<file path="config.mk">
export PLATFORM = asap7
export DESIGN_NAME = pipeline_hazard_ctrl
export DESIGN_NICKNAME = d
export VERILOG_FILES = /design/src/rtl/pipeline_pkg.sv /design/src/rtl/forward_unit.sv /design/src/rtl/pipeline_hazard_ctrl.sv
export SDC_FILE = /design/constraint.sdc
export NUM_CORES = 1
export LEC_CHECK = 0
export ABC_CLOCK_PERIOD_IN_PS = 420
export BUFFER_PORTS_ARGS = -buffer_cell BUFx2_ASAP7_75t_R
export CELL_PAD_IN_SITES_DETAIL_PLACEMENT = 0
export CELL_PAD_IN_SITES_GLOBAL_PLACEMENT = 1
export CORE_UTILIZATION = 30
export CORNER = WC
export CTS_BUF_LIST = BUFx16f_ASAP7_75t_R
export DETAILED_ROUTE_END_ITERATION = 16
export PLACE_DENSITY_LB_ADDON = 0.25
export SYNTH_ARGS = -nofsm -noshare
export SYNTH_HDL_FRONTEND = slang
export SYNTH_HIERARCHICAL = 1
export SYNTH_MINIMUM_KEEP_SIZE = 0
export SYNTH_SLANG_ARGS = --single-unit
</file>
<file path="constraint.sdc">
# times in ps, capacitances in fF
create_clock -name clk -period 420 [get_ports clk]
set_input_delay 21 -clock clk [delete_from_list [all_inputs] [get_ports clk]]
set_output_delay 21 -clock clk [all_outputs]
set_load 0.5 [all_outputs]
</file>
<file path="src/rtl/pipeline_pkg.sv">
// Shared types for the 5-stage RISC-V pipeline control: forwarding selects,
// hazard FSM states and register-address width.
package pipeline_pkg;

    localparam int REG_ADDR_W = 5;

    typedef enum logic [1:0] {
        FWD_RF = 2'b00,
        FWD_W  = 2'b01,
        FWD_M  = 2'b10
    } fwd_sel_e;

    typedef enum logic {
        RUN      = 1'b0,
        MEM_WAIT = 1'b1
    } hz_state_e;

endpackage

</file>
<file path="src/rtl/forward_unit.sv">
// Combinational forwarding select for one E-stage source operand.
// The M stage wins over W because it holds the younger result.
module forward_unit
    import pipeline_pkg::*;
(
    input  logic [REG_ADDR_W-1:0] rsE,
    input  logic [REG_ADDR_W-1:0] rdM,
    input  logic                  regWriteM,
    input  logic [REG_ADDR_W-1:0] rdW,
    input  logic                  regWriteW,
    output fwd_sel_e              fwdSel
);

    always_comb begin
        fwdSel = FWD_RF;
        if (regWriteM && (rdM != '0) && (rdM == rsE)) begin
            fwdSel = FWD_M;
        end else if (regWriteW && (rdW != '0) && (rdW == rsE)) begin
            fwdSel = FWD_W;
        end
    end

endmodule

</file>
<file path="src/rtl/pipeline_hazard_ctrl.sv">
// Hazard/sequencing controller: forwarding, load-use stall, branch flush and
// data-memory wait FSM with watchdog. Counters enabled by HAZARD_PERF_CNT_EN.
module pipeline_hazard_ctrl
    import pipeline_pkg::*;
#(
    parameter int MEM_TIMEOUT = 255,
    parameter int CNT_W       = 32
) (
    input  logic                  clk,
    input  logic                  rst,
    input  logic [REG_ADDR_W-1:0] Rs1D,
    input  logic [REG_ADDR_W-1:0] Rs2D,
    input  logic [REG_ADDR_W-1:0] Rs1E,
    input  logic [REG_ADDR_W-1:0] Rs2E,
    input  logic [REG_ADDR_W-1:0] RdE,
    input  logic                  ResultSrcE0,
    input  logic                  PCSrcE,
    input  logic [REG_ADDR_W-1:0] RdM,
    input  logic [REG_ADDR_W-1:0] RdW,
    input  logic                  RegWriteM,
    input  logic                  RegWriteW,
    input  logic                  MemReqM,
    input  logic                  MemReadyM,
    output logic                  StallF,
    output logic                  StallD,
    output logic                  StallE,
    output logic                  StallM,
    output logic                  FlushD,
    output logic                  FlushE,
    output logic                  FlushW,
    output logic [1:0]            ForwardAE,
    output logic [1:0]            ForwardBE,
    output logic                  MemErr,
    output logic [CNT_W-1:0]      StallCycles,
    output logic [CNT_W-1:0]      FlushCount
);

    localparam int                WAIT_W    = 16;
    localparam logic [WAIT_W-1:0] LAST_WAIT = WAIT_W'(MEM_TIMEOUT - 1);

    hz_state_e         state;
    logic [WAIT_W-1:0] waitCnt;
    logic              memErrQ;
    logic              memStall;
    logic              lwStall;
    logic              branch;
    fwd_sel_e          fwdA;
    fwd_sel_e          fwdB;

    // Every control output is forced quiet while rst is held.
    always_comb begin
        memStall = ((state == RUN) & MemReqM & ~MemReadyM)
                 | ((state == MEM_WAIT) & ~MemReadyM);
        memStall = memStall & ~rst;
        lwStall  = ResultSrcE0 & (RdE != '0) & ((RdE == Rs1D) | (RdE == Rs2D))
                 & ~PCSrcE & ~rst;
        branch   = PCSrcE & ~rst;
    end

    assign StallF = lwStall | memStall;
    assign StallD = lwStall | memStall;
    assign StallE = memStall;
    assign StallM = memStall;
    assign FlushW = memStall;
    // E is frozen during a memory stall, so a held branch flushes on release.
    assign FlushD = branch & ~memStall;
    assign FlushE = (lwStall | branch) & ~memStall;

    forward_unit fwdUnitA (
        .rsE       (Rs1E),
        .rdM       (RdM),
        .regWriteM (RegWriteM),
        .rdW       (RdW),
        .regWriteW (RegWriteW),
        .fwdSel    (fwdA)
    );

    forward_unit fwdUnitB (
        .rsE       (Rs2E),
        .rdM       (RdM),
        .regWriteM (RegWriteM),
        .rdW       (RdW),
        .regWriteW (RegWriteW),
        .fwdSel    (fwdB)
    );

    assign ForwardAE = rst ? FWD_RF : fwdA;
    assign ForwardBE = rst ? FWD_RF : fwdB;

    always_ff @(posedge clk) begin
        if (rst) begin
            state   <= RUN;
            waitCnt <= '0;
            memErrQ <= 1'b0;
        end else begin
            case (state)
                RUN: begin
                    waitCnt <= '0;
                    if (MemReqM && !MemReadyM) begin
                        state <= MEM_WAIT;
                    end
                end
                MEM_WAIT: begin
                    if (MemReadyM) begin
                        state   <= RUN;
                        waitCnt <= '0;
                    end else begin
                        // Saturate so a very long wait cannot wrap the watchdog.
                        if (waitCnt != '1) begin
                            waitCnt <= waitCnt + WAIT_W'(1);
                        end
                        if (waitCnt >= LAST_WAIT) begin
                            memErrQ <= 1'b1;
                        end
                    end
                end
                default: begin
                    state   <= RUN;
                    waitCnt <= '0;
                end
            endcase
        end
    end

    assign MemErr = memErrQ & ~rst;

`ifdef HAZARD_PERF_CNT_EN
    logic [CNT_W-1:0] stallCnt;
    logic [CNT_W-1:0] flushCnt;

    always_ff @(posedge clk) begin
        if (rst) begin
            stallCnt <= '0;
            flushCnt <= '0;
        end else begin
            if (StallF) begin
                stallCnt <= stallCnt + CNT_W'(1);
            end
            if (FlushD || FlushE) begin
                flushCnt <= flushCnt + CNT_W'(1);
            end
        end
    end

    assign StallCycles = rst ? '0 : stallCnt;
    assign FlushCount  = rst ? '0 : flushCnt;
`else
    assign StallCycles = '0;
    assign FlushCount  = '0;
`endif

endmodule

</file>
* Word-level counts from Yosys, hierarchy flattened *
Cells that the tools add are included.

storage, ports and cells
  bits in registers = 18
  output and inout bits = 76

operators by class
  bitwise gates (word level) = 21
  reduce and logical (&&, ||, !) cells = 12
  equal/unequal tests = 8
  multiplexer cells = 12
  add/subtract/negate cells = 1
  magnitude comparators = 1

operator list
  operator                 count
  $mux W16                 2
  $pmux W16 S2             1
  $eq A5 B5 Y1             6
  $add A16 B1 Y16 const B  1
  $ge A16 B8 Y1 const B    1
  $ne A16 B16 Y1 const B   1
  $reduce_bool A5 Y1       3
  $and A1 B1 Y1            12
  $mux W2                  4
  $logic_and A1 B1 Y1      7
  $not A1 Y1               5
  $mux W1                  4
  $or A1 B1 Y1             4
  $ne A3 B2 Y1 const B     1
  $reduce_and A3 Y1        1
  $pmux W1 S2              1
  $logic_not A1 Y1         1

* Depth between registers and ports, before layout *
Gate-level depths: netlist of run 1.

  word-level depth = 7
  gate-level depth with buffers = 7
  depth with buffers taken out = 5

* By module *
The synthesis of run 1 kept the hierarchy.

modules (own cells, without submodules)
  module                seq. area each (um^2)  area each (um^2)  cells each  times used
  pipeline_hazard_ctrl  5.249                  21.170            195         1
  forward_unit          0.000                  2.741             21          2

* Least setup slack after synthesis of run 1 *
OpenSTA, ideal clock, no wires.

  kind = register to register
  start = register waitCnt[0]
  end = register waitCnt[12]
  data required time = 392.4 ps
  setup slack = -31.5 ps
  arrival time = 423.9 ps
  setup time = 27.6 ps
  period minus slack after synthesis = 451.5 ps
  stages on the path, launching flop included = 7
  cells stage by stage = DFFHQNx1 > OR4x1 > OR3x1 > BUFx6f > OR4x1 > XOR2x2 > AND2x4

between the ends
  longest elaborated chain between the ends = 4

ends and longest elaborated chain
  what                    RTL line                     text
  from (decl)             pipeline_hazard_ctrl.sv:42   logic [WAIT_W-1:0] waitCnt;
  from (signal assigned)  pipeline_hazard_ctrl.sv:110  waitCnt <= waitCnt + WAIT_W'(1);
  $add A16 B1 Y16         pipeline_hazard_ctrl.sv:110
  $mux W16                pipeline_hazard_ctrl.sv:109  if (waitCnt != '1) begin
  $mux W16                pipeline_hazard_ctrl.sv:104  if (MemReadyM) begin
  $pmux W16 S2            pipeline_hazard_ctrl.sv:96   case (state)

Parallel ways exist; a longest one is shown, timed or not. The select of a mux whose other input is x is not followed.
A chain may end at the register's enable or synchronous reset.

* Worst setup path after layout of run 1 *
  start = register waitCnt[7]
  end = register waitCnt[10]

Same word-level chain as after synthesis.

==> impl_metrics.tcl, run 1 <==
set metrics [dict create \
    outcome "completed" \
    crit_family "simple AND/OR/NAND/NOR gates" \
    crit_required_ps 465 \
    io_buffers 54 \
    yosys_warnings 34 \
    synth_area_per_cell_um2 0.1125 \
    slew_headroom 0.4676 \
    power.density_mw_per_mm2 3778 \
    ys_seq_area_frac 0.1969 \
    drv_slew 0 \
    crit_path_max_fanout 7 \
    dp_hpwl_um 492 \
    wirelength_m2_um 177 \
    drtPass1Iterations 3 \
    wl_per_cell_um 1.489 \
    antennaDiodeCount 0 \
    initial_core_util 0.3090 \
    drv_cap 0 \
    worst_slew_pin_slew_ps 170.4 \
    dieArea_um2 130.5 \
    hp-class "input port to flip-flop" \
    ir_drop_mv 1.882 \
    area_growth_pct 20.24 \
    grt_max_degree 17 \
    worst-path-buf-inv 1 \
    p_leak_uw 0.3738 \
    max_stage_delay_ps 83 \
    ys_ff_latch 18 \
    drtIter0Drc 37 \
    vias_per_cell 5.193 \
    period_minus_slack_ps 407.8 \
    cp_cell_sequence "OR4x1 -> OR3x1 -> BUFx2 -> OR2x2 -> OA211x2 -> AO21x1" \
    hold_violations 0 \
    cts-root-buf "BUFx16f" \
    wl_m3_um 238 \
    postCtsSetupBuffers 0 \
    seqPwrFrac 0.336 \
    intPower_uw 93.55 \
    routed-wl-m4_um 89 \
    setup.worst_path.start_class "flip-flop" \
    rows 34 \
    fmax_mhz 2452 \
    route.detailed.drc 0 \
    cts.htree.levels 1 \
    top_layer_used "M5" \
    grt_pass1_wl_um 876 \
    cts_tree "built" \
    core_area_um2 86.26 \
    finalClockSkew_ps 1.779 \
    netlist_instances 237 \
    io_pins 119 \
    ant_nets 0 \
    fin_util 0.3715 \
    end_kind "flip-flop" \
    drive_gt1_frac 0.4267 \
    clock_sinks 18 \
    dpl.cell_count 364 \
    gr-total-overflow 0 \
    insertion_delay_ps 50 \
    cts_buffer_depth 2 \
    grt_pass1_vias 1967 \
    fin_setup_tns_ps 0 \
    netlist-cell-type-count 29 \
    sw_frac_of_total 0.2243 \
    final_min_period_over_clock_period 0.9709 \
    cts.clk_slew.worst_paths_ps 14 \
    routabilityCongestion 0.5363 \
    nets 344 \
    fp.dieH_um 11.43 \
    grt_usage 0.05062 \
    routed_wl_um 548 \
    setup_viol 0 \
    critPathSlowestCell "DFFHQNx1" \
    critical_path_class "flip-flop to flip-flop" \
    switching_power_uw 27.15 \
    cts_inserted_buffers 3 \
    rsz0062_at_grt "no" \
    synth_area_um2 26.65 \
    rrSetupSlack_ps 12 \
    power_frac_comb 0.206 \
    clkPwrFrac 0.458 \
    cts_hold_buf 0 \
    dieWidth_um 11.43 \
    finalNonFillerCells 368 \
    worst-endpoint-arrival_ps 453 \
    cts-resized-gates 0 \
    num_vias 1911 \
]
[power by group through the flow]
stage	Combinational, µW	Sequential (µW)	Clock, µW
after detailed placement	24.8	41.7	0
after global placement	24.7	41.7	0
after CTS	24.8	40.7	55.7
after global routing	26.7	40.7	57.3
after floorplan	22.5	41.8	0
final	24.9	40.7	55.5
[sequential cells by signal, indices dropped and copies added (netlist names)]
signal,count
waitCnt,16
memErrQ,1
state,1
[per-stage QoR]
step | hold slack [ps] | setup WS [ps] | instance area, µm² | power [µW]
after floorplan | 41.76 | -31.08 | 29.41 | 64.31
after global placement | 60.70 | 17.92 | 31.03 | 66.33
after detailed placement | 61.07 | 12.30 | 31.03 | 66.42
after CTS | 6.638 | 11.83 | 32.05 | 121.2
after global routing | 8.397 | 3.703 | 32.05 | 124.7
final | 6.279 | 12.21 | 32.05 | 121.1
[final timing paths]
kind | endpoint | cells after the start | start
setup / recovery | waitCnt[10] | 6 | waitCnt[7]
setup reg to reg | waitCnt[10] | 6 | waitCnt[7]
hold reg to reg | memErrQ | 2 | memErrQ
hold / removal | state | 2 | rst
[cells by family (layout without fill, tap and decap cells)]
group,Yosys count,after routing,synth area share
buf+inv,87,87,0.2265
simple gates,75,75,0.2888
xor+xnor,31,31,0.1898
compound gates,25,25,0.09628
flops,18,18,0.1969
other cells,1,64,0.001641
[layer usage]
layer	vias to the layer above	track usage
M1	776	-
M2	909	0.08987
M3	157	0.09246
M4	69	0.04779
M5	0	0.02146
M6	0	0
M7	-	0
[Yosys cell counts, drive strengths merged]
master,n,share of area
AO32,2,0.0088
NOR2,12,0.046
AO21,10,0.033
OAI21,4,0.018
NOR3,2,0.012
DFFHQN,18,0.20
OR4,10,0.038
OR5,1,0.0044
XNOR2,29,0.18
AND3,9,0.030
OA21,4,0.015
TIELO,1,0.0016
OA211,4,0.018
XOR2,2,0.012
AND2,13,0.045
OR2,2,0.0066
BUF,74,0.21
AND4,1,0.0038
INV,13,0.021
AND5,7,0.044
OR3,11,0.036
NAND2,7,0.023
AOI21,1,0.0044
[layout make-up]
type	count	area, µm²
multi-input combinational	131	15.32
tie	64	2.799
timing repair buffer	70	5.103
clock buffer	3	0.9623
tap	68	1.983
fill	472	54.21
sequential	18	5.249
inverter	13	0.5686
clock inverter	1	0.05832
[cells in the final DEF (no fill, tap or decap), drive strengths merged, types with 9 or more instances in the layout]
cell type and n:
AND2 13, AND3 9, AO21 10, BUF 73
DFFHQN 18, INV 14, NOR2 12, OR3 11
OR4 10, TIELO 64, XNOR2 29
Note: power is estimated with default switching activity, not from simulation.
==> run 2: changes to the inputs <==
- RECOVER_POWER: not set -> 100
==> impl_metrics.tcl, run 2 (synthesis results as in run 1) <==
set metrics [dict create \
    outcome "completed" \
    wirelength_m2_um 179 \
    grt_util_m3 0.09246 \
    worst-endpoint-arrival_ps 453 \
    fin_setup_tns_ps 0 \
    finalClockSkew_ps 1.779 \
    route.detailed.drc 0 \
    insertion_delay_ps 50 \
    grt_usage 0.05062 \
    drv_cap 0 \
    crit_path_max_fanout 7 \
    n_fill_cell 472 \
    critical_path_class "flip-flop to flip-flop" \
    largest-register "waitCnt" \
    total_power_uw 120.8 \
    cts_inserted_buffers 3 \
    fp.dieH_um 11.43 \
    drtIter0Drc 37 \
    wl_per_cell_um 1.497 \
    period_minus_slack_ps 407.8 \
    routed-wl-m4_um 90 \
    rsz0062_at_grt "no" \
    worst-path-buf-inv 1 \
    io_pins 119 \
    cts-root-buf "BUFx16f" \
    cts-resized-gates 0 \
    cts_buffer_depth 2 \
    ant_nets 0 \
    dieArea_um2 130.5 \
    antennaDiodeCount 0 \
    cp_cell_sequence "OR4x1 -> OR3x1 -> BUFx2 -> OR2x2 -> OA211x2 -> AO21x1" \
    fmax_mhz 2452 \
    power.density_mw_per_mm2 3810 \
    drv_slew 0 \
    cts.htree.levels 1 \
    clock_sinks 18 \
    crit_required_ps 465 \
    dp_slack_ps 12.30 \
    critPathSlowestCell "DFFHQNx1" \
    gr-total-overflow 0 \
    p_leak_uw 0.3716 \
    grt_max_degree 17 \
    max_stage_delay_ps 83 \
    setup_viol 0 \
    cts_tree "built" \
    nets 344 \
    end_kind "flip-flop" \
    hp-class "input port to flip-flop" \
    initial_core_util 0.3090 \
    grt_use_m2 0.08987 \
    vias_per_cell 5.196 \
    hold_violations 0 \
    layout_common_cells "BUFx2, TIELOx1, XNOR2x2" \
    cts.clk_slew.worst_paths_ps 14 \
    busiest_layer "M3" \
    setup.worst_path.start_class "flip-flop" \
    ir_drop_mv 1.881 \
    area_growth_pct 18.93 \
    rows 34 \
    io_buffers 54 \
    largestRegisters "waitCnt x16, memErrQ x1, state x1" \
    dp_hpwl_um 492 \
    postCtsSetupBuffers 0 \
    drtPass1Iterations 3 \
    grtUsagem4 0.04779 \
    wl_m3_um 239 \
    drive_gt1_frac 0.4200 \
    cts_hold_buf 0 \
    routabilityCongestion 0.5363 \
    worst_slew_pin_slew_ps 170.4 \
    setup_ws_ps 12.21 \
    core_area_um2 86.26 \
    layout_commonest_cell "BUFx2" \
    dieWidth_um 11.43 \
    final_min_period_over_clock_period 0.9709 \
    grt_pass1_wl_um 876 \
    routed_wl_um 551 \
    holdWs_ps 6.279 \
    num_vias 1912 \
    crit_family "simple AND/OR/NAND/NOR gates" \
    grt_pass1_vias 1967 \
    slew_headroom 0.4676 \
    largest_reg_flops 16 \
]
run 2: cell count changes in the layout (fill, tap and decap cells not counted):
| cell | previous run | this run |
|---|---|---|
| AND5x1 | 5 | 7 |
| AND5x2 | 2 | 0 |
run 2: area by class of cell:
cell class / count / area [µm²] / area share
clock inverter: 1 / 0.05832 / 0.001840
tap: 68 / 1.983 / 0.06256
sequential: 18 / 5.249 / 0.1656
tie: 64 / 2.799 / 0.08832
inverter: 13 / 0.5686 / 0.01794
multi-input combinational: 131 / 14.97 / 0.4724
clock buffer: 3 / 0.9623 / 0.03036
timing repair buffer: 70 / 5.103 / 0.1610
run 2: worst paths after layout:
kind | slack [ps] | startpoint | depth (start not counted) | to
worst max-delay path | 12 | waitCnt[7] | 6 | waitCnt[10]
worst min-delay path | 6 | rst | 2 | state
worst max register to register | 12 | waitCnt[7] | 6 | waitCnt[10]
worst min register to register | 103 | memErrQ | 2 | memErrQ
run 2: report_power, final:
| group | switching, µW | total [µW] | internal, µW | leakage [µW] |
|---|---|---|---|---|
| logic | 10.4 | 24.6 | 13.8 | 0.304 |
| registers | 0.0753 | 40.7 | 40.6 | 0.0453 |
| clock network | 16.4 | 55.5 | 39.1 | 0.0219 |
| total | 26.9 | 121 | 93.5 | 0.372 |
run 2: metal layers:
metal  share of wire  vias to the layer above
M5             0.074                        0
M6                 0                        0
M3              0.43                      156
M1                 -                      776
M4              0.16                       69
M2              0.32                      911
M7                 0                        -
run 2: metrics by stage:
stage                     instance area, µm²  utilization  instances
after floorplan                        29.41            -        300
after global routing                   31.70       0.3675        368
after detailed placement               31.03       0.3597        364
final                                  31.70       0.3675        368
after CTS                              32.05       0.3715        368
after global placement                 31.03       0.3597        364
==> run 3: changes to the inputs <==
- CELL_PAD_IN_SITES_DETAIL_PLACEMENT: 0 -> not set
- CELL_PAD_IN_SITES_GLOBAL_PLACEMENT: 1 -> not set
==> impl_metrics.tcl, run 3 (synthesis results as in run 1) <==
set metrics [dict create \
    insertion_delay_ps 50 \
    cts-root-buf "BUFx16f" \
    rows 34 \
    slew_headroom 0.4680 \
    regArea_um2 5.249 \
    drive_gt1_frac 0.4167 \
    worst_slew_pin_slew_ps 170.2 \
    drv_cap 0 \
    core_area_um2 86.26 \
    multi_input_area_um2 14.92 \
    finalClockSkew_ps 1.926 \
    gr-total-overflow 0 \
    hp-start "rst" \
    ant_nets 0 \
    dieWidth_um 11.43 \
    routabilityCongestion 0.5488 \
    grt_usage 0.05022 \
    wl_per_cell_um 1.481 \
    cts.clk_slew.worst_paths_ps 14 \
    antennaDiodeCount 0 \
    ir_drop_mv 2.608 \
    num_vias 1940 \
    clock_sinks 18 \
    p_leak_uw 0.3717 \
    dieArea_um2 130.5 \
    holdWs_ps 6.639 \
    cts_tree "built" \
    worst-endpoint-arrival_ps 423 \
    area_growth_pct 18.76 \
    outcome "completed" \
    initial_core_util 0.3090 \
    r2r-start "waitCnt[7]" \
    grt_max_degree 17 \
    largest_reg_flops 16 \
    cts.htree.levels 1 \
    grt_pass1_wl_um 871 \
    io_buffers 54 \
    dp_hpwl_um 480.2 \
    drv_slew 0 \
    setup_ws_ps 26.91 \
    cts-resized-gates 0 \
    route.detailed.drc 0 \
    period_minus_slack_ps 393.1 \
    layout_common_cells "BUFx2, TIELOx1, XNOR2x2" \
    critical_path_class "flip-flop to flip-flop" \
    setup.worst_path.start_class "flip-flop" \
    fp.dieH_um 11.43 \
    drtIter0Drc 18 \
    grt_pass1_vias 2043 \
    rsz0062_at_grt "no" \
    power.density_mw_per_mm2 3808 \
    crit_path_max_fanout 9 \
    routed_wl_um 545 \
    setup_viol 0 \
    end_kind "flip-flop" \
    crit_required_ps 450 \
    largest-register "waitCnt" \
    n_fill_cell 459 \
    hp-class "input port to flip-flop" \
    final_min_period_over_clock_period 0.9359 \
    cts_hold_buf 0 \
    dp_slack_ps 26.86 \
    postCtsSetupBuffers 0 \
    hold_violations 0 \
    layout_commonest_cell "BUFx2" \
    fmax_mhz 2544 \
    nets 344 \
    drtPass1Iterations 2 \
    cts_buffer_depth 2 \
    cts_inserted_buffers 3 \
    io_pins 119 \
    startpoint "waitCnt[7]" \
    vias_per_cell 5.272 \
    largestRegisters "waitCnt x16, memErrQ x1, state x1" \
]
## run 3: area by class of cell
cell class / count / area share
multi-input combinational: 131 / 0.4712
sequential: 18 / 0.1658
timing repair buffer: 70 / 0.1617
tie: 64 / 0.08844
tap: 68 / 0.06264
clock buffer: 3 / 0.03040
inverter: 13 / 0.01796
clock inverter: 1 / 0.001842
## run 3: worst paths after layout
check / cells past startpoint / end / slack, ps
setup / recovery: 6 / waitCnt[0] / 27
hold / removal: 2 / state / 7
setup reg to reg: 6 / waitCnt[0] / 27
hold reg to reg: 2 / waitCnt[11] / 103
## run 3: through the flow
stage,power (µW),instances,TNS [ps],area (µm²),utilization
floorplan,64.31,300,-53.24,29.41,-
global placement,66.30,364,0,31.04,0.3599
detailed placement,66.43,364,0,31.04,0.3599
CTS,121.3,368,0,32.06,0.3717
global route,124.5,368,0,31.65,0.3670
finish,120.6,368,0,31.65,0.3670
## run 3: metal layers
metal / share of wire / routed length [µm] / vias up / GRT usage
M1: - / - / 775 / -
M2: 0.31 / 171 / 931 / 0.08365
M3: 0.45 / 243 / 166 / 0.09892
M4: 0.16 / 88 / 68 / 0.04689
M5: 0.075 / 41 / 0 / 0.01835
M6: 0 / 0 / 0 / 0
M7: 0 / 0 / - / 0
## run 3: where the power goes
part / leakage, µW / internal [µW] / switching (µW)
Combinational: 0.304 / 13.8 / 10.5
Sequential: 0.0453 / 40.6 / 0.0746
Clock: 0.0219 / 39.1 / 16.1
## run 3: worst max-delay path, stage by stage (launching register included)
cell	delay, ps
DFFHQNx1	82
OR4x1	68
OR3x1	53
BUFx3	42
NOR2x1	47
AND2x2	53
AO21x1	27
